==> config.mk <==
export PLATFORM = ihp-sg13g2
export DESIGN_NAME = mem_arbiter
export DESIGN_NICKNAME = d
export VERILOG_FILES = /design/src/rtl/mem_arbiter_pkg.sv /design/src/rtl/mem_arbiter.sv
export SDC_FILE = /design/constraint.sdc
export NUM_CORES = 1
export LEC_CHECK = 0
export BUFFER_PORTS_ARGS = -buffer_cell sg13g2_buf_1
export CAP_MARGIN = 20
export CORE_MARGIN = 20
export CORE_UTILIZATION = 32
export CTS_CLUSTER_SIZE = 7
export DETAILED_ROUTE_END_ITERATION = 16
export PLACE_DENSITY = 0.79
export SLEW_MARGIN = 25
export SYNTH_ARGS = -nofsm -noshare
export SYNTH_HDL_FRONTEND = slang
export SYNTH_SLANG_ARGS = --single-unit
==> constraint.sdc <==
create_clock -name clk -period 0.9 [get_ports clk]
set_input_delay 0 -clock clk [delete_from_list [all_inputs] [get_ports clk]]
set_output_delay 0 -clock clk [all_outputs]
set_load 0.005 [all_outputs]
==> src/rtl/mem_arbiter_pkg.sv <==
// Shared definitions for the instruction/data memory arbiter: FSM states and default widths.
package mem_arbiter_pkg;

    localparam int unsigned DEF_ADDR_WIDTH   = 32;
    localparam int unsigned DEF_DATA_WIDTH   = 32;
    localparam int unsigned DEF_STARVE_LIMIT = 4;

    typedef enum logic [1:0] {
        IDLE   = 2'd0,
        BUSY_I = 2'd1,
        BUSY_D = 2'd2
    } arb_state_e;

    // Counter width for a saturating count of 0..limit; never narrower than one bit.
    function automatic int unsigned cnt_width(input int unsigned limit);
        int unsigned w;
        w = $clog2(limit + 1);
        return (w < 1) ? 1 : w;
    endfunction

endpackage

==> src/rtl/mem_arbiter.sv <==
// Two-master (instruction fetch / data) arbiter onto a single memory port with one
// outstanding transaction and a starvation guard that forces an I grant after STARVE_LIMIT D wins.
module mem_arbiter
    import mem_arbiter_pkg::*;
#(
    parameter int unsigned ADDR_WIDTH   = DEF_ADDR_WIDTH,
    parameter int unsigned DATA_WIDTH   = DEF_DATA_WIDTH,
    parameter int unsigned STARVE_LIMIT = DEF_STARVE_LIMIT
) (
    input  logic                  clk,
    input  logic                  rst,

    input  logic                  i_valid,
    output logic                  i_ready,
    input  logic [ADDR_WIDTH-1:0] i_addr,
    output logic                  i_rvalid,
    output logic [DATA_WIDTH-1:0] i_rdata,

    input  logic                  d_valid,
    output logic                  d_ready,
    input  logic [ADDR_WIDTH-1:0] d_addr,
    input  logic                  d_wen,
    input  logic [DATA_WIDTH-1:0] d_wdata,
    output logic                  d_rvalid,
    output logic [DATA_WIDTH-1:0] d_rdata,

    output logic                  mem_valid,
    input  logic                  mem_ready,
    output logic [ADDR_WIDTH-1:0] mem_addr,
    output logic                  mem_wen,
    output logic [DATA_WIDTH-1:0] mem_wdata,
    input  logic                  mem_rvalid,
    input  logic [DATA_WIDTH-1:0] mem_rdata
);

    localparam int unsigned CNT_W = cnt_width(STARVE_LIMIT);
    localparam logic [CNT_W-1:0] CNT_MAX = CNT_W'(STARVE_LIMIT);

    arb_state_e       state_q, state_d;
    logic [CNT_W-1:0] starve_cnt_q, starve_cnt_d;
    logic             grant_i, grant_d;
    logic             starved;

    assign starved = (starve_cnt_q == CNT_MAX);

    // Grant selection, memory request forwarding, response routing and next state.
    // Everything is gated by rst so all outputs read zero while reset is held.
    always_comb begin
        state_d      = state_q;
        starve_cnt_d = starve_cnt_q;
        grant_i      = 1'b0;
        grant_d      = 1'b0;
        i_ready      = 1'b0;
        d_ready      = 1'b0;
        i_rvalid     = 1'b0;
        d_rvalid     = 1'b0;
        i_rdata      = '0;
        d_rdata      = '0;
        mem_valid    = 1'b0;
        mem_addr     = '0;
        mem_wen      = 1'b0;
        mem_wdata    = '0;

        if (!rst) begin
            unique case (state_q)
                IDLE: begin
                    // D is preferred unless I has waited out STARVE_LIMIT D grants.
                    if (i_valid && (!d_valid || starved)) begin
                        grant_i = 1'b1;
                    end else if (d_valid) begin
                        grant_d = 1'b1;
                    end

                    mem_valid = grant_i | grant_d;

                    if (grant_i) begin
                        mem_addr = i_addr;
                        i_ready  = mem_ready;
                        if (mem_ready) begin
                            state_d      = BUSY_I;
                            starve_cnt_d = '0;
                        end
                    end

                    if (grant_d) begin
                        mem_addr  = d_addr;
                        mem_wen   = d_wen;
                        mem_wdata = d_wdata;
                        d_ready   = mem_ready;
                        if (mem_ready) begin
                            state_d = BUSY_D;
                            if (!i_valid) begin
                                starve_cnt_d = '0;
                            end else if (!starved) begin
                                starve_cnt_d = starve_cnt_q + CNT_W'(1);
                            end
                        end
                    end
                end

                BUSY_I: begin
                    if (mem_rvalid) begin
                        i_rvalid = 1'b1;
                        i_rdata  = mem_rdata;
                        state_d  = IDLE;
                    end
                end

                BUSY_D: begin
                    if (mem_rvalid) begin
                        d_rvalid = 1'b1;
                        d_rdata  = mem_rdata;
                        state_d  = IDLE;
                    end
                end

                default: begin
                    state_d = IDLE;
                end
            endcase
        end
    end

    always_ff @(posedge clk) begin
        if (rst) begin
            state_q      <= IDLE;
            starve_cnt_q <= '0;
        end else begin
            state_q      <= state_d;
            starve_cnt_q <= starve_cnt_d;
        end
    end

endmodule

==> summary.md, run 1 <==
| Metric | Value |
|---|---|
| Status | finished, violations left |
| Failing checks | negative setup slack |
| Largest family of logic cells by synthesized area | simple AND/OR/NAND/NOR gates |
| Clock sinks | 5 |
| CP startpoint kind | flop |
| Endpoints failing setup | 133 |
| #FFs+latches synth | 5 |
| Endpoints failing hold | 0 |
| Worst Max-Slew Pin Slew | 0.173 ns |
| Syn avg cell area | 10.1 sq um |
| Synth-to-layout area growth | 97.5% |
| Critical Path AT | 1.24 ns |
| Routed Antenna Nets | 0 |
| Clock Tree Buf Depth | 2 |
| Post-synth cell types | 25 |
| Rows | 25 |
| Max-fanout violation count | 0 |
| Post-synthesis mux area share | 0% |
| Peak supply drop | 2.60 mV |
| Compound-Gate Fraction of Synth Area | 25.4% |
| Hold Path Origin | rst |
| Clock buffer count from CTS | 3 |
| Max-cap violation count | 0 |
| Largest cells by area after synthesis | and2_1 (29%), a21o_1 (13%), a21oi_1 (10%), nand3_1 (9.5%), nand2_1 (8.7%) |
| Total track usage | 10.4% |
| CP endpoint kind | flop |
| Clock-pin slew on the worst setup and hold paths | approximately 0.030 ns |
| Static Leak | roughly 240 nW |
| Initial antenna violation count | 0 |
| Reg2Reg Launch Point | starve_cnt_q[1]$_SDFFE_PP0P_ |
| Number of global-route vias before repair | approximately 3000 |
| Number of remaining DRC errors | 0 |
| Top cell type's share of synthesized area | 28.7% |
| Core area | 0.00934 sq mm |
| XOR/XNOR share of the synthesized area | 0% |
| Die H | approximately 140 um |
| Minimum clock period | 1.20 ns |
| Critical path type | reg2reg |
| Grt total ovfl | 0 |
| Post-Synthesis Cell Area | about 0.0032 sq mm |
| Max-slew headroom | about 93% |
| Total Die Area | 0.0194 sq mm |
| Fraction of the mapped netlist area in simple logic gates | a little over half |
| Most instantiated cells after synthesis | and2_1 (100), nand2_1 (38), a21oi_1 (35), nand3_1 (33), a21o_1 (32) |
| PortBufs | 268 |
| Seq/Total Area, Yosys | 7.76% |
| Die width | around 140 um |
| Final WL | between 15000 and 20000 um |
| Final Max Slew Viols | 0 |
| Fmax | 0.832 GHz |
| Synth Flop Type | dfrbpq_1 |
| Vias per cell | 4.98 |
| Tot Pwr | 1.28 mW |
| Initial core utilization | between 30% and 40% |
| Clock Skews | 0.00343 ns |
| Fin nets | 775 |
| Most frequent cell after synthesis | and2_1 |
| Post-detail-place hpwl | about 13000 um |
| Global placement routability congestion | 0.633 |
| Final period util | 134% |
| Routed vias | between 3000 and 4000 |
| Boundary Pins | 269 |
| Tap cells | 0 |
| CP max FO | 7 |
| Synth warnings | 1 |
| Mapped Cells | 312 |
| Hold_ws | 0.0825 ns |
| Wirelength per Cell | ~25 um |
| WP data required | 0.94 ns |
| Final worst slack | -0.302 ns |
| Violation count after the first detailed-route iteration | 177 |
| # diodes | 0 |
| CP startpoint | starve_cnt_q[1]$_SDFFE_PP0P_ |
| H-Tree Depth | 1 |
| Area leader, netlist | and2_1 |
| PwrDens | between 200 and 250 mW/mm^2 |
| CTS tree | done |
| Worst-skew pair later-pin latency | 0.16 ns |
| Hold crit path type | in2reg |
| Share of layout cells above drive strength 1 | 23.3% |
| DR pass1 iterations | 4 |
| Root buffer cell | buf_4 |
| RSZ-0062 raised after global routing | yes |
| Largest net degree at the start of global routing | 9 |
| First-pass GRT wire length | 22600 um |
[kinds of logic after synthesis]
logic type | Yosys count
AOI/OAI and AO/OA | 75
buffers and inverters | 38
DFF | 5
other | 1
and+or+nand+nor | 193
[path summary, 6_finish.rpt]
kind,to,slack (ns),depth (start not counted)
worst max-delay path,state_q[0]$_SDFFE_PP0P_,-0.30,9
worst min-delay path,starve_cnt_q[0]$_SDFFE_PP0P_,0.08,2
worst max register to register,state_q[0]$_SDFFE_PP0P_,-0.30,9
worst min register to register,state_q[1]$_SDFFE_PP0P_,0.36,2
[flip-flops by register name, indices dropped and copies added, names as in the netlist]
| name | cells |
|---|---|
| starve_cnt_q | 3 |
| state_q | 2 |
[through the flow]
step / instances / util [%] / setup WS (ns) / setup TNS (ns) / area, sq um
global route: 639 / 66.7 / -0.334 / -26.32 / 6230
floorplan: 316 / - / -0.00344 / -0.00344 / 3200
finish: 639 / 66.7 / -0.302 / -18.61 / 6230
CTS: 638 / 65.5 / -0.267 / -19.65 / 6120
global placement: 615 / 58.4 / -0.0579 / -1.41 / 5450
detailed placement: 615 / 58.4 / -0.126 / -3.70 / 5450
[cell type report]
cell class / count / area, sq um
tie: 5 / 36.3
sequential: 5 / 247
inverter: 3 / 16.3
clock inverter: 1 / 5.44
multi-input combinational: 268 / 2550
clock buffer: 3 / 43.5
timing repair buffer: 354 / 3330
fill: 517 / 3110
[cell usage in the layout (no fill, tap or decap)]
cell / n
buf_1: 220
and2_1: 100
buf_2: 100
nand2_1: 38
nand3_1: 33
a21o_1: 32
a21oi_1: 29
buf_8: 27
o21ai_1: 7
buf_4: 7
a21oi_2: 6
tiehi: 5
or2_1: 4
inv_1: 4
nand2b_1: 4
dfrbpq_1: 4
nor2_1: 3
buf_16: 3
nor2_2: 2
or4_1: 2
nand4_1: 2
or2_2: 1
and3_2: 1
nor3_2: 1
and4_1: 1
and3_1: 1
a221oi_1: 1
dfrbpq_2: 1
[per-layer routing]
metal,up-vias,routed length (um),track usage (%)
Metal5,-,15,0
Metal2,1398,9030,28.9
Metal4,2,586,0.0719
Metal3,100,6220,14.6
Metal1,1683,-,-
[power by group]
| group | total, mW | internal, mW | switching (mW) |
|---|---|---|---|
| clock network | 0.190 | 0.125 | 0.0653 |
| logic | 0.775 | 0.430 | 0.345 |
| registers | 0.312 | 0.309 | 0.00253 |
| total | 1.28 | 0.864 | 0.412 |
[repair_timing]
item,in CTS,in global routing
hold buffers,0,0
gates resized for setup,114,32
pin swaps,52,20
setup buffers,21,5
setup endpoints to repair,133,139
[worst max-delay path: stages (launching register included)]
cell      delay [ns]
dfrbpq_1        0.17
or2_1           0.12
o21ai_1         0.16
buf_4           0.18
buf_1           0.10
buf_8           0.08
buf_8           0.06
buf_8           0.06
nand4_1         0.08
a21oi_1         0.08
No activity file was read; power rests on OpenSTA's default activity.
==> inputs of run 2 (changes only) <==
ABC_AREA = 1   (was unset)
PLACE_DENSITY = 0.78   (was 0.79)
==> run 2 against run 1 <==
The flow still finishes with violations (negative setup slack). Register-to-register slack better by 0.20 ns. Die area up 0.99%. Routed wire length up 30%. Synthesized cell count up 11%. Synthesized area up 1.4%. Non-clock buffer count up 1. Critical path type is now reg2out. Critical endpoint is now mem_wdata[12]. Largest cell class unchanged.
==> summary.md, run 2 <==
| Metric | Value |
|---|---|
| Die H | 140 um |
| Final worst slack | -0.167 ns |
| Synth-to-layout area growth | 130% |
| Post-CTS Hold Fix Bufs | 0 |
| Clock Tree Buf Depth | 2 |
| Max-fanout violation count | 0 |
| Share of layout cells above drive strength 1 | 56.7% |
| WP data required | 0.90 ns |
| Minimum clock period | roughly 1.1 ns |
| Largest regs | starve_cnt_q (3), state_q (2) |
| Root buffer cell | buf_4 |
| Initial core utilization | about a third |
| Violation count after the first detailed-route iteration | 320 |
| Number of global-route vias before repair | roughly 3100 |
| Vias per cell | 5.30 |
| Fin area | 0.00736 sq mm |
| Wirelength per Cell | 30.0 um |
| Crit-path max cell delay | 0.19 ns |
| Slowest cell on the critical path | dfrbpq_2 |
| Critical Path AT | 1.07 ns |
| Die width | 140 um |
| PortBufs | 268 |
| Post-Place Cell Area | 0.00540 sq mm |
| Worst Max-Slew Pin Slew | 0.157 ns |
| CP startpoint kind | flop |
| Peak supply drop | 8.99 mV |
| Clock-pin slew on the worst setup and hold paths | 0.03 ns |
| Worst-skew pair later-pin latency | 0.16 ns |
| Max-slew headroom | 93.8% |
| Fmax | between 0.9 and 1 GHz |
| Final period util | 119% |
| Post-synth cell types | 18 |
| Reg2Reg Launch Point | starve_cnt_q[2]$_SDFFE_PP0P_ |
| Routed vias | 3638 |
| Most frequent cell after synthesis | inv_1 |
| Static Leak | 213 nW |
| Post-Synthesis Cell Area | 0.00320 sq mm |
| Synth warnings | 1 |
| Largest net degree at the start of global routing | 9 |
| Buf+Inv Stages, Crit Path | 5 |
| CP startpoint | starve_cnt_q[2]$_SDFFE_PP0P_ |
| Seq/Total Area, Yosys | ~7.7% |
| Clock buffer count from CTS | 3 |
| #FFs+latches synth | 5 |
| Largest delay share family, worst path | buffers and inverters |
| Synth Flop Type | dfrbpq_1 |
| CP cell instances | inv_1 -> nor3_2 -> a21oi_2 -> inv_4 -> buf_8 -> buf_2 -> nor3_2 -> buf_2 |
| Area leader, netlist | nor2_1 |
| Largest cells by area after synthesis | nor2_1 (16%), a21oi_2 (14%), inv_1 (13%), nand2_1 (11%), nand2_2 (11%) |
| Routed Antenna Nets | 0 |
| Fin nets | 822 |
| Failing checks | negative setup slack |
| TNS Setup | -12.98 ns |
| Hold crit path type | in2reg |
| Max-cap violation count | 0 |
| Fillcell total | 399 |
| Tot Pwr | 1.46 mW |
| Commonest non-fill, non-tap cells in the layout | buf_1 (172), buf_2 (143), inv_1 (73) |
| Rows | 25 |
| Clock Skews | about 0.0034 ns |
| Tap cells | 0 |
| CTS tree | done |
| Max reg flops | 3 |
| Clock sinks | 5 |
| Final Max Slew Viols | 0 |
| H-Tree Depth | 1 |
| Syn avg cell area | 9.25 sq um |
| Initial antenna violation count | 0 |
| Grt total ovfl | 0 |
| Critical path type | reg2out |
| Global placement routability congestion | 0.604 |
| Total track usage | 11.8% |
| Most instantiated cells after synthesis | inv_1 (77), nor2_1 (69), nand2_1 (48), nor3_1 (34) |
| Endpoints failing hold | 0 |
| Total Die Area | between 0.015 and 0.02 sq mm |
| Final WL | 20600 um |
| Post-detail-place hpwl | approximately 15000 um |
| Hold_ws | 0.120 ns |
| Hold Path Origin | mem_rvalid |
| CP endpoint kind | primary output |
| Most common cell after layout, fill and taps aside | buf_1 |
| Mapped Cells | 346 |
| First-pass GRT wire length | 25000 um |
| Status | finished, violations left |
| DR pass1 iterations | 4 |
| CP max FO | 7 |
| RSZ-0062 raised after global routing | yes |
| Core area | 0.00943 sq mm |
| Top cell type's share of synthesized area | between 10% and 20% |
| Endpoints failing setup | 129 |
| Most flops, register | starve_cnt_q |
| Number of remaining DRC errors | 0 |
| # diodes | 0 |
| PwrDens | 198 mW/mm^2 |
| Boundary Pins | 269 |
run 2: kinds of logic (layout without fill, tap and decap cells):
family / after synthesis / count (layout) / share of synthesized area (%)
other: 1 / 5 / 0.227
buffers and inverters: 103 / 439 / 24.4
AO/OA/AOI/OAI: 43 / 43 / 17.5
AND/OR/NAND/NOR: 194 / 194 / 50.2
flip-flops: 5 / 5 / 7.65
run 2: area by class of cell:
class / count / area (sq um) / area share, %
flip-flops and latches: 5 / 254 / 3.45
clock inverters: 1 / 5.44 / 0.0739
multi-input cells: 237 / 2740 / 37.2
clock buffers: 3 / 43.5 / 0.591
tie cells: 5 / 36.3 / 0.493
repair buffers: 355 / 3810 / 51.8
inverters: 80 / 468 / 6.36
run 2: worst paths after layout:
path / end / slack, ns / cells past startpoint
setup / recovery: mem_wdata[12] / -0.17 / 8
hold / removal: state_q[0]$_SDFFE_PP0P_ / 0.12 / 4
setup reg to reg: starve_cnt_q[1]$_SDFFE_PP0P_ / -0.10 / 8
hold reg to reg: state_q[1]$_SDFFE_PP0P_ / 0.36 / 2
run 2: worst min-delay path: stages:
cell	delay (ns)
buf_1	0.07
inv_1	0.06
nand3_1	0.05
a21oi_1	0.06
run 2: per-layer routing:
layer / wire, um / global-route usage, % / share of wire (%)
Metal2: 12700 / 37.1 / 61
Metal5: 0 / 0 / 0
Metal4: 1370 / 0.501 / 6.7
Metal3: 6570 / 12.8 / 32
run 2: what timing repair did:
action | CTS | global route
pin swaps | 8 | 9
endpoints found under the setup margin | 124 | 136
setup buffers | 17 | 22
gates cloned | 0 | 0
resized for setup | 183 | 172
run 2: report_power, final:
part	internal, mW	switching, mW
Clock	0.125	0.0754
Sequential	0.312	0.00610
Combinational	0.453	0.489
Total	0.890	0.570
run 2: per-stage QoR:
step / instances / utilization [%] / setup WS (ns)
after global placement: 649 / 57.2 / 0.0123
after detailed placement: 649 / 57.2 / -0.0400
final: 686 / 78.0 / -0.167
after CTS: 669 / 66.9 / -0.143
after floorplan: 350 / - / 0.0422
after global routing: 686 / 78.0 / -0.233
==> inputs of run 3 (changes only) <==
CELL_PAD_IN_SITES_DETAIL_PLACEMENT = 0   (was unset)
CELL_PAD_IN_SITES_GLOBAL_PLACEMENT = 1   (was unset)
CORE_UTILIZATION = 19   (was 32)
PLACE_DENSITY = 0.79   (was 0.78)
==> run 3 against run 2 <==
The flow still finishes with violations (negative setup slack). Final cell count increased by 0.44%. Setup slack got worse by 0.0038 ns. Clock skew rose by 0.0025 ns. Routed wire length fell by 14%. Critical path depth is the same. Critical endpoint is now mem_addr[16].
==> summary.md, run 3 (synthesized netlist as in run 2, its figures left out) <==
| Metric | Value |
|---|---|
| Rows | 33 |
| Max-slew headroom | 90.6% |
| Total track usage | 7.36% |
| Final worst slack | -0.171 ns |
| Synth-to-layout area growth | 120% |
| Clock buffer count from CTS | 3 |
| Largest regs | starve_cnt_q (3), state_q (2) |
| Hold_ws | 0.107 ns |
| PwrDens | between 150 and 200 mW/mm^2 |
| Endpoints failing setup | 113 |
| Max-cap violation count | 0 |
| Post-detail-place hpwl | between 10000 and 15000 um |
| Max reg flops | 3 |
| Most flops, register | starve_cnt_q |
| Clock Tree Buf Depth | 2 |
| Largest net degree at the start of global routing | 9 |
| # diodes | 0 |
| Clock sinks | 5 |
| Global placement routability congestion | around 0.58 |
| Worst-skew pair later-pin latency | between 0.15 and 0.2 ns |
| CP startpoint kind | flop |
| Grt total ovfl | 0 |
| RSZ-0062 raised after global routing | yes |
| Clock-pin slew on the worst setup and hold paths | about 0.040 ns |
| Clock network power share | between 10% and 20% |
| WP data required | 0.90 ns |
| Final cell count without fillers | 689 |
| First-pass GRT wire length | about 24000 um |
| Seq pwr share | 22.9% |
| Footprint of the multi-input gates | 0.00264 sq mm |
| Hold Path Origin | mem_rvalid |
| Max-fanout violation count | 0 |
| Share of layout cells above drive strength 1 | ~50% |
| CTS tree | done |
| Initial core utilization | 19.8% |
| CP max FO | 8 |
| Vias per cell | 4.71 |
| Routed vias | 3244 |
| Metal3 Use GR | 8.96% |
| Post-CTS Hold Fix Bufs | 0 |
| Die width | roughly 170 um |
| Post-Place Cell Area | roughly 0.0054 sq mm |
| Metal2 GRT Util | 22.2% |
| Routed Antenna Nets | 0 |
| Final Max Slew Viols | 0 |
| Total Die Area | 0.0288 sq mm |
| Violation count after the first detailed-route iteration | between 150 and 200 |
| P_sw | 0.509 mW |
| Fillcell total | 1133 |
| Die H | 170 um |
| Fin nets | 825 |
| Setup WS pre-CTS | -0.0980 ns |
| Root buffer cell | buf_4 |
| Most common cell after layout, fill and taps aside | buf_1 |
| Number of remaining DRC errors | 0 |
| Hold crit path type | in2reg |
| DR pass1 iterations | 4 |
| Critical Path AT | 1.07 ns |
| Reg2Reg Launch Point | starve_cnt_q[1]$_SDFFE_PP0P_ |
| H-Tree Depth | 1 |
| Commonest non-fill, non-tap cells in the layout | buf_1 (189), buf_2 (134), inv_1 (75) |
| Reg-to-reg slack, setup | -0.14 ns |
| Number of global-route vias before repair | 3127 |
| Clock Skews | between 0.005 and 0.006 ns |
| Final period util | 119% |
| GRT busiest layer | Metal2 |
| Static Leak | 607 nW |
| CP startpoint | starve_cnt_q[2]$_SDFFE_PP0P_ |
| P_int | between 0.8 and 0.9 mW |
| Fmax | 0.934 GHz |
| Worst Max-Slew Pin Slew | between 0.2 and 0.25 ns |
| Placed insts | 645 |
| Combinational power share | 62.9% |
| Initial antenna violation count | 0 |
| Final WL | 17800 um |
| Endpoints failing hold | 0 |
| Status | finished, violations left |
| Failing checks | negative setup slack |
| Sw Ratio | between 30% and 40% |
| PortBufs | 268 |
| Tap cells | 0 |
| CP endpoint kind | primary output |
| Peak supply drop | 2.01 mV |
| Critical path type | reg2out |
| Fin area | slightly above 0.007 sq mm |
| FF/Latch Area | roughly 250 sq um |
| Minimum clock period | 1.07 ns |
| Wirelength per Cell | between 20 and 30 um |
| Core area | 0.0162 sq mm |
| Boundary Pins | 269 |
| Metal4 usage | 0% |
run 3: cell types whose count changed in the layout (fill, tap and decap cells not counted), sizes merged:
| cell | before | now |
|---|---|---|
| buf | 358 | 361 |
run 3: power by group through the flow:
stage	clock network, mW	registers (mW)	logic [mW]
6_report	0.195	0.317	0.868
4_1_cts	0.192	0.317	0.745
5_1_grt	0.205	0.317	0.944
3_5_place_dp	0	0.317	0.640
2_1_floorplan	0	0.317	0.306
3_3_place_gp	0	0.316	0.629
run 3: final cells by class:
type / count / share of cell area, %
timing repair buffer: 358 / 51.3
multi-input combinational: 237 / 37.4
inverter: 80 / 6.49
sequential: 5 / 3.58
clock buffer: 3 / 0.618
tie: 5 / 0.515
clock inverter: 1 / 0.0772
run 3: critical path: stages, from the launching register on:
cell and delay, ns:
dfrbpq_1 0.19, buf_2 0.08, nand3_1 0.13, a21oi_2 0.12, buf_8 0.11, buf_2 0.09, nand2_2 0.05, a21oi_2 0.06
buf_2 0.09
run 3: per-stage QoR:
stage                     utilization [%]  setup TNS (ns)  power [mW]
after floorplan                         -               0       0.623
after global placement               33.5           -1.22       0.946
after detailed placement             33.5           -2.92       0.957
after CTS                            37.8           -8.84        1.25
after global routing                 43.6          -16.56        1.47
final                                43.6           -8.91        1.38
run 3: what timing repair did:
action / CTS / global route
gates cloned: 0 / 0
setup endpoints to repair: 121 / 122
pin swaps: 9 / 10
gates resized for setup: 118 / 172
setup buffers: 49 / 22
run 3: worst paths after layout:
path,end,cells past startpoint
worst max-delay path,mem_addr[16],8
worst min register to register,state_q[0]$_SDFFE_PP0P_,3
worst min-delay path,state_q[1]$_SDFFE_PP0P_,4
worst max register to register,starve_cnt_q[2]$_SDFFE_PP0P_,10
run 3: layer usage:
layer	wire, um	vias up
Metal1	-	1715
Metal4	409	0
Metal5	0	-
Metal3	5600	80
Metal2	11800	1449
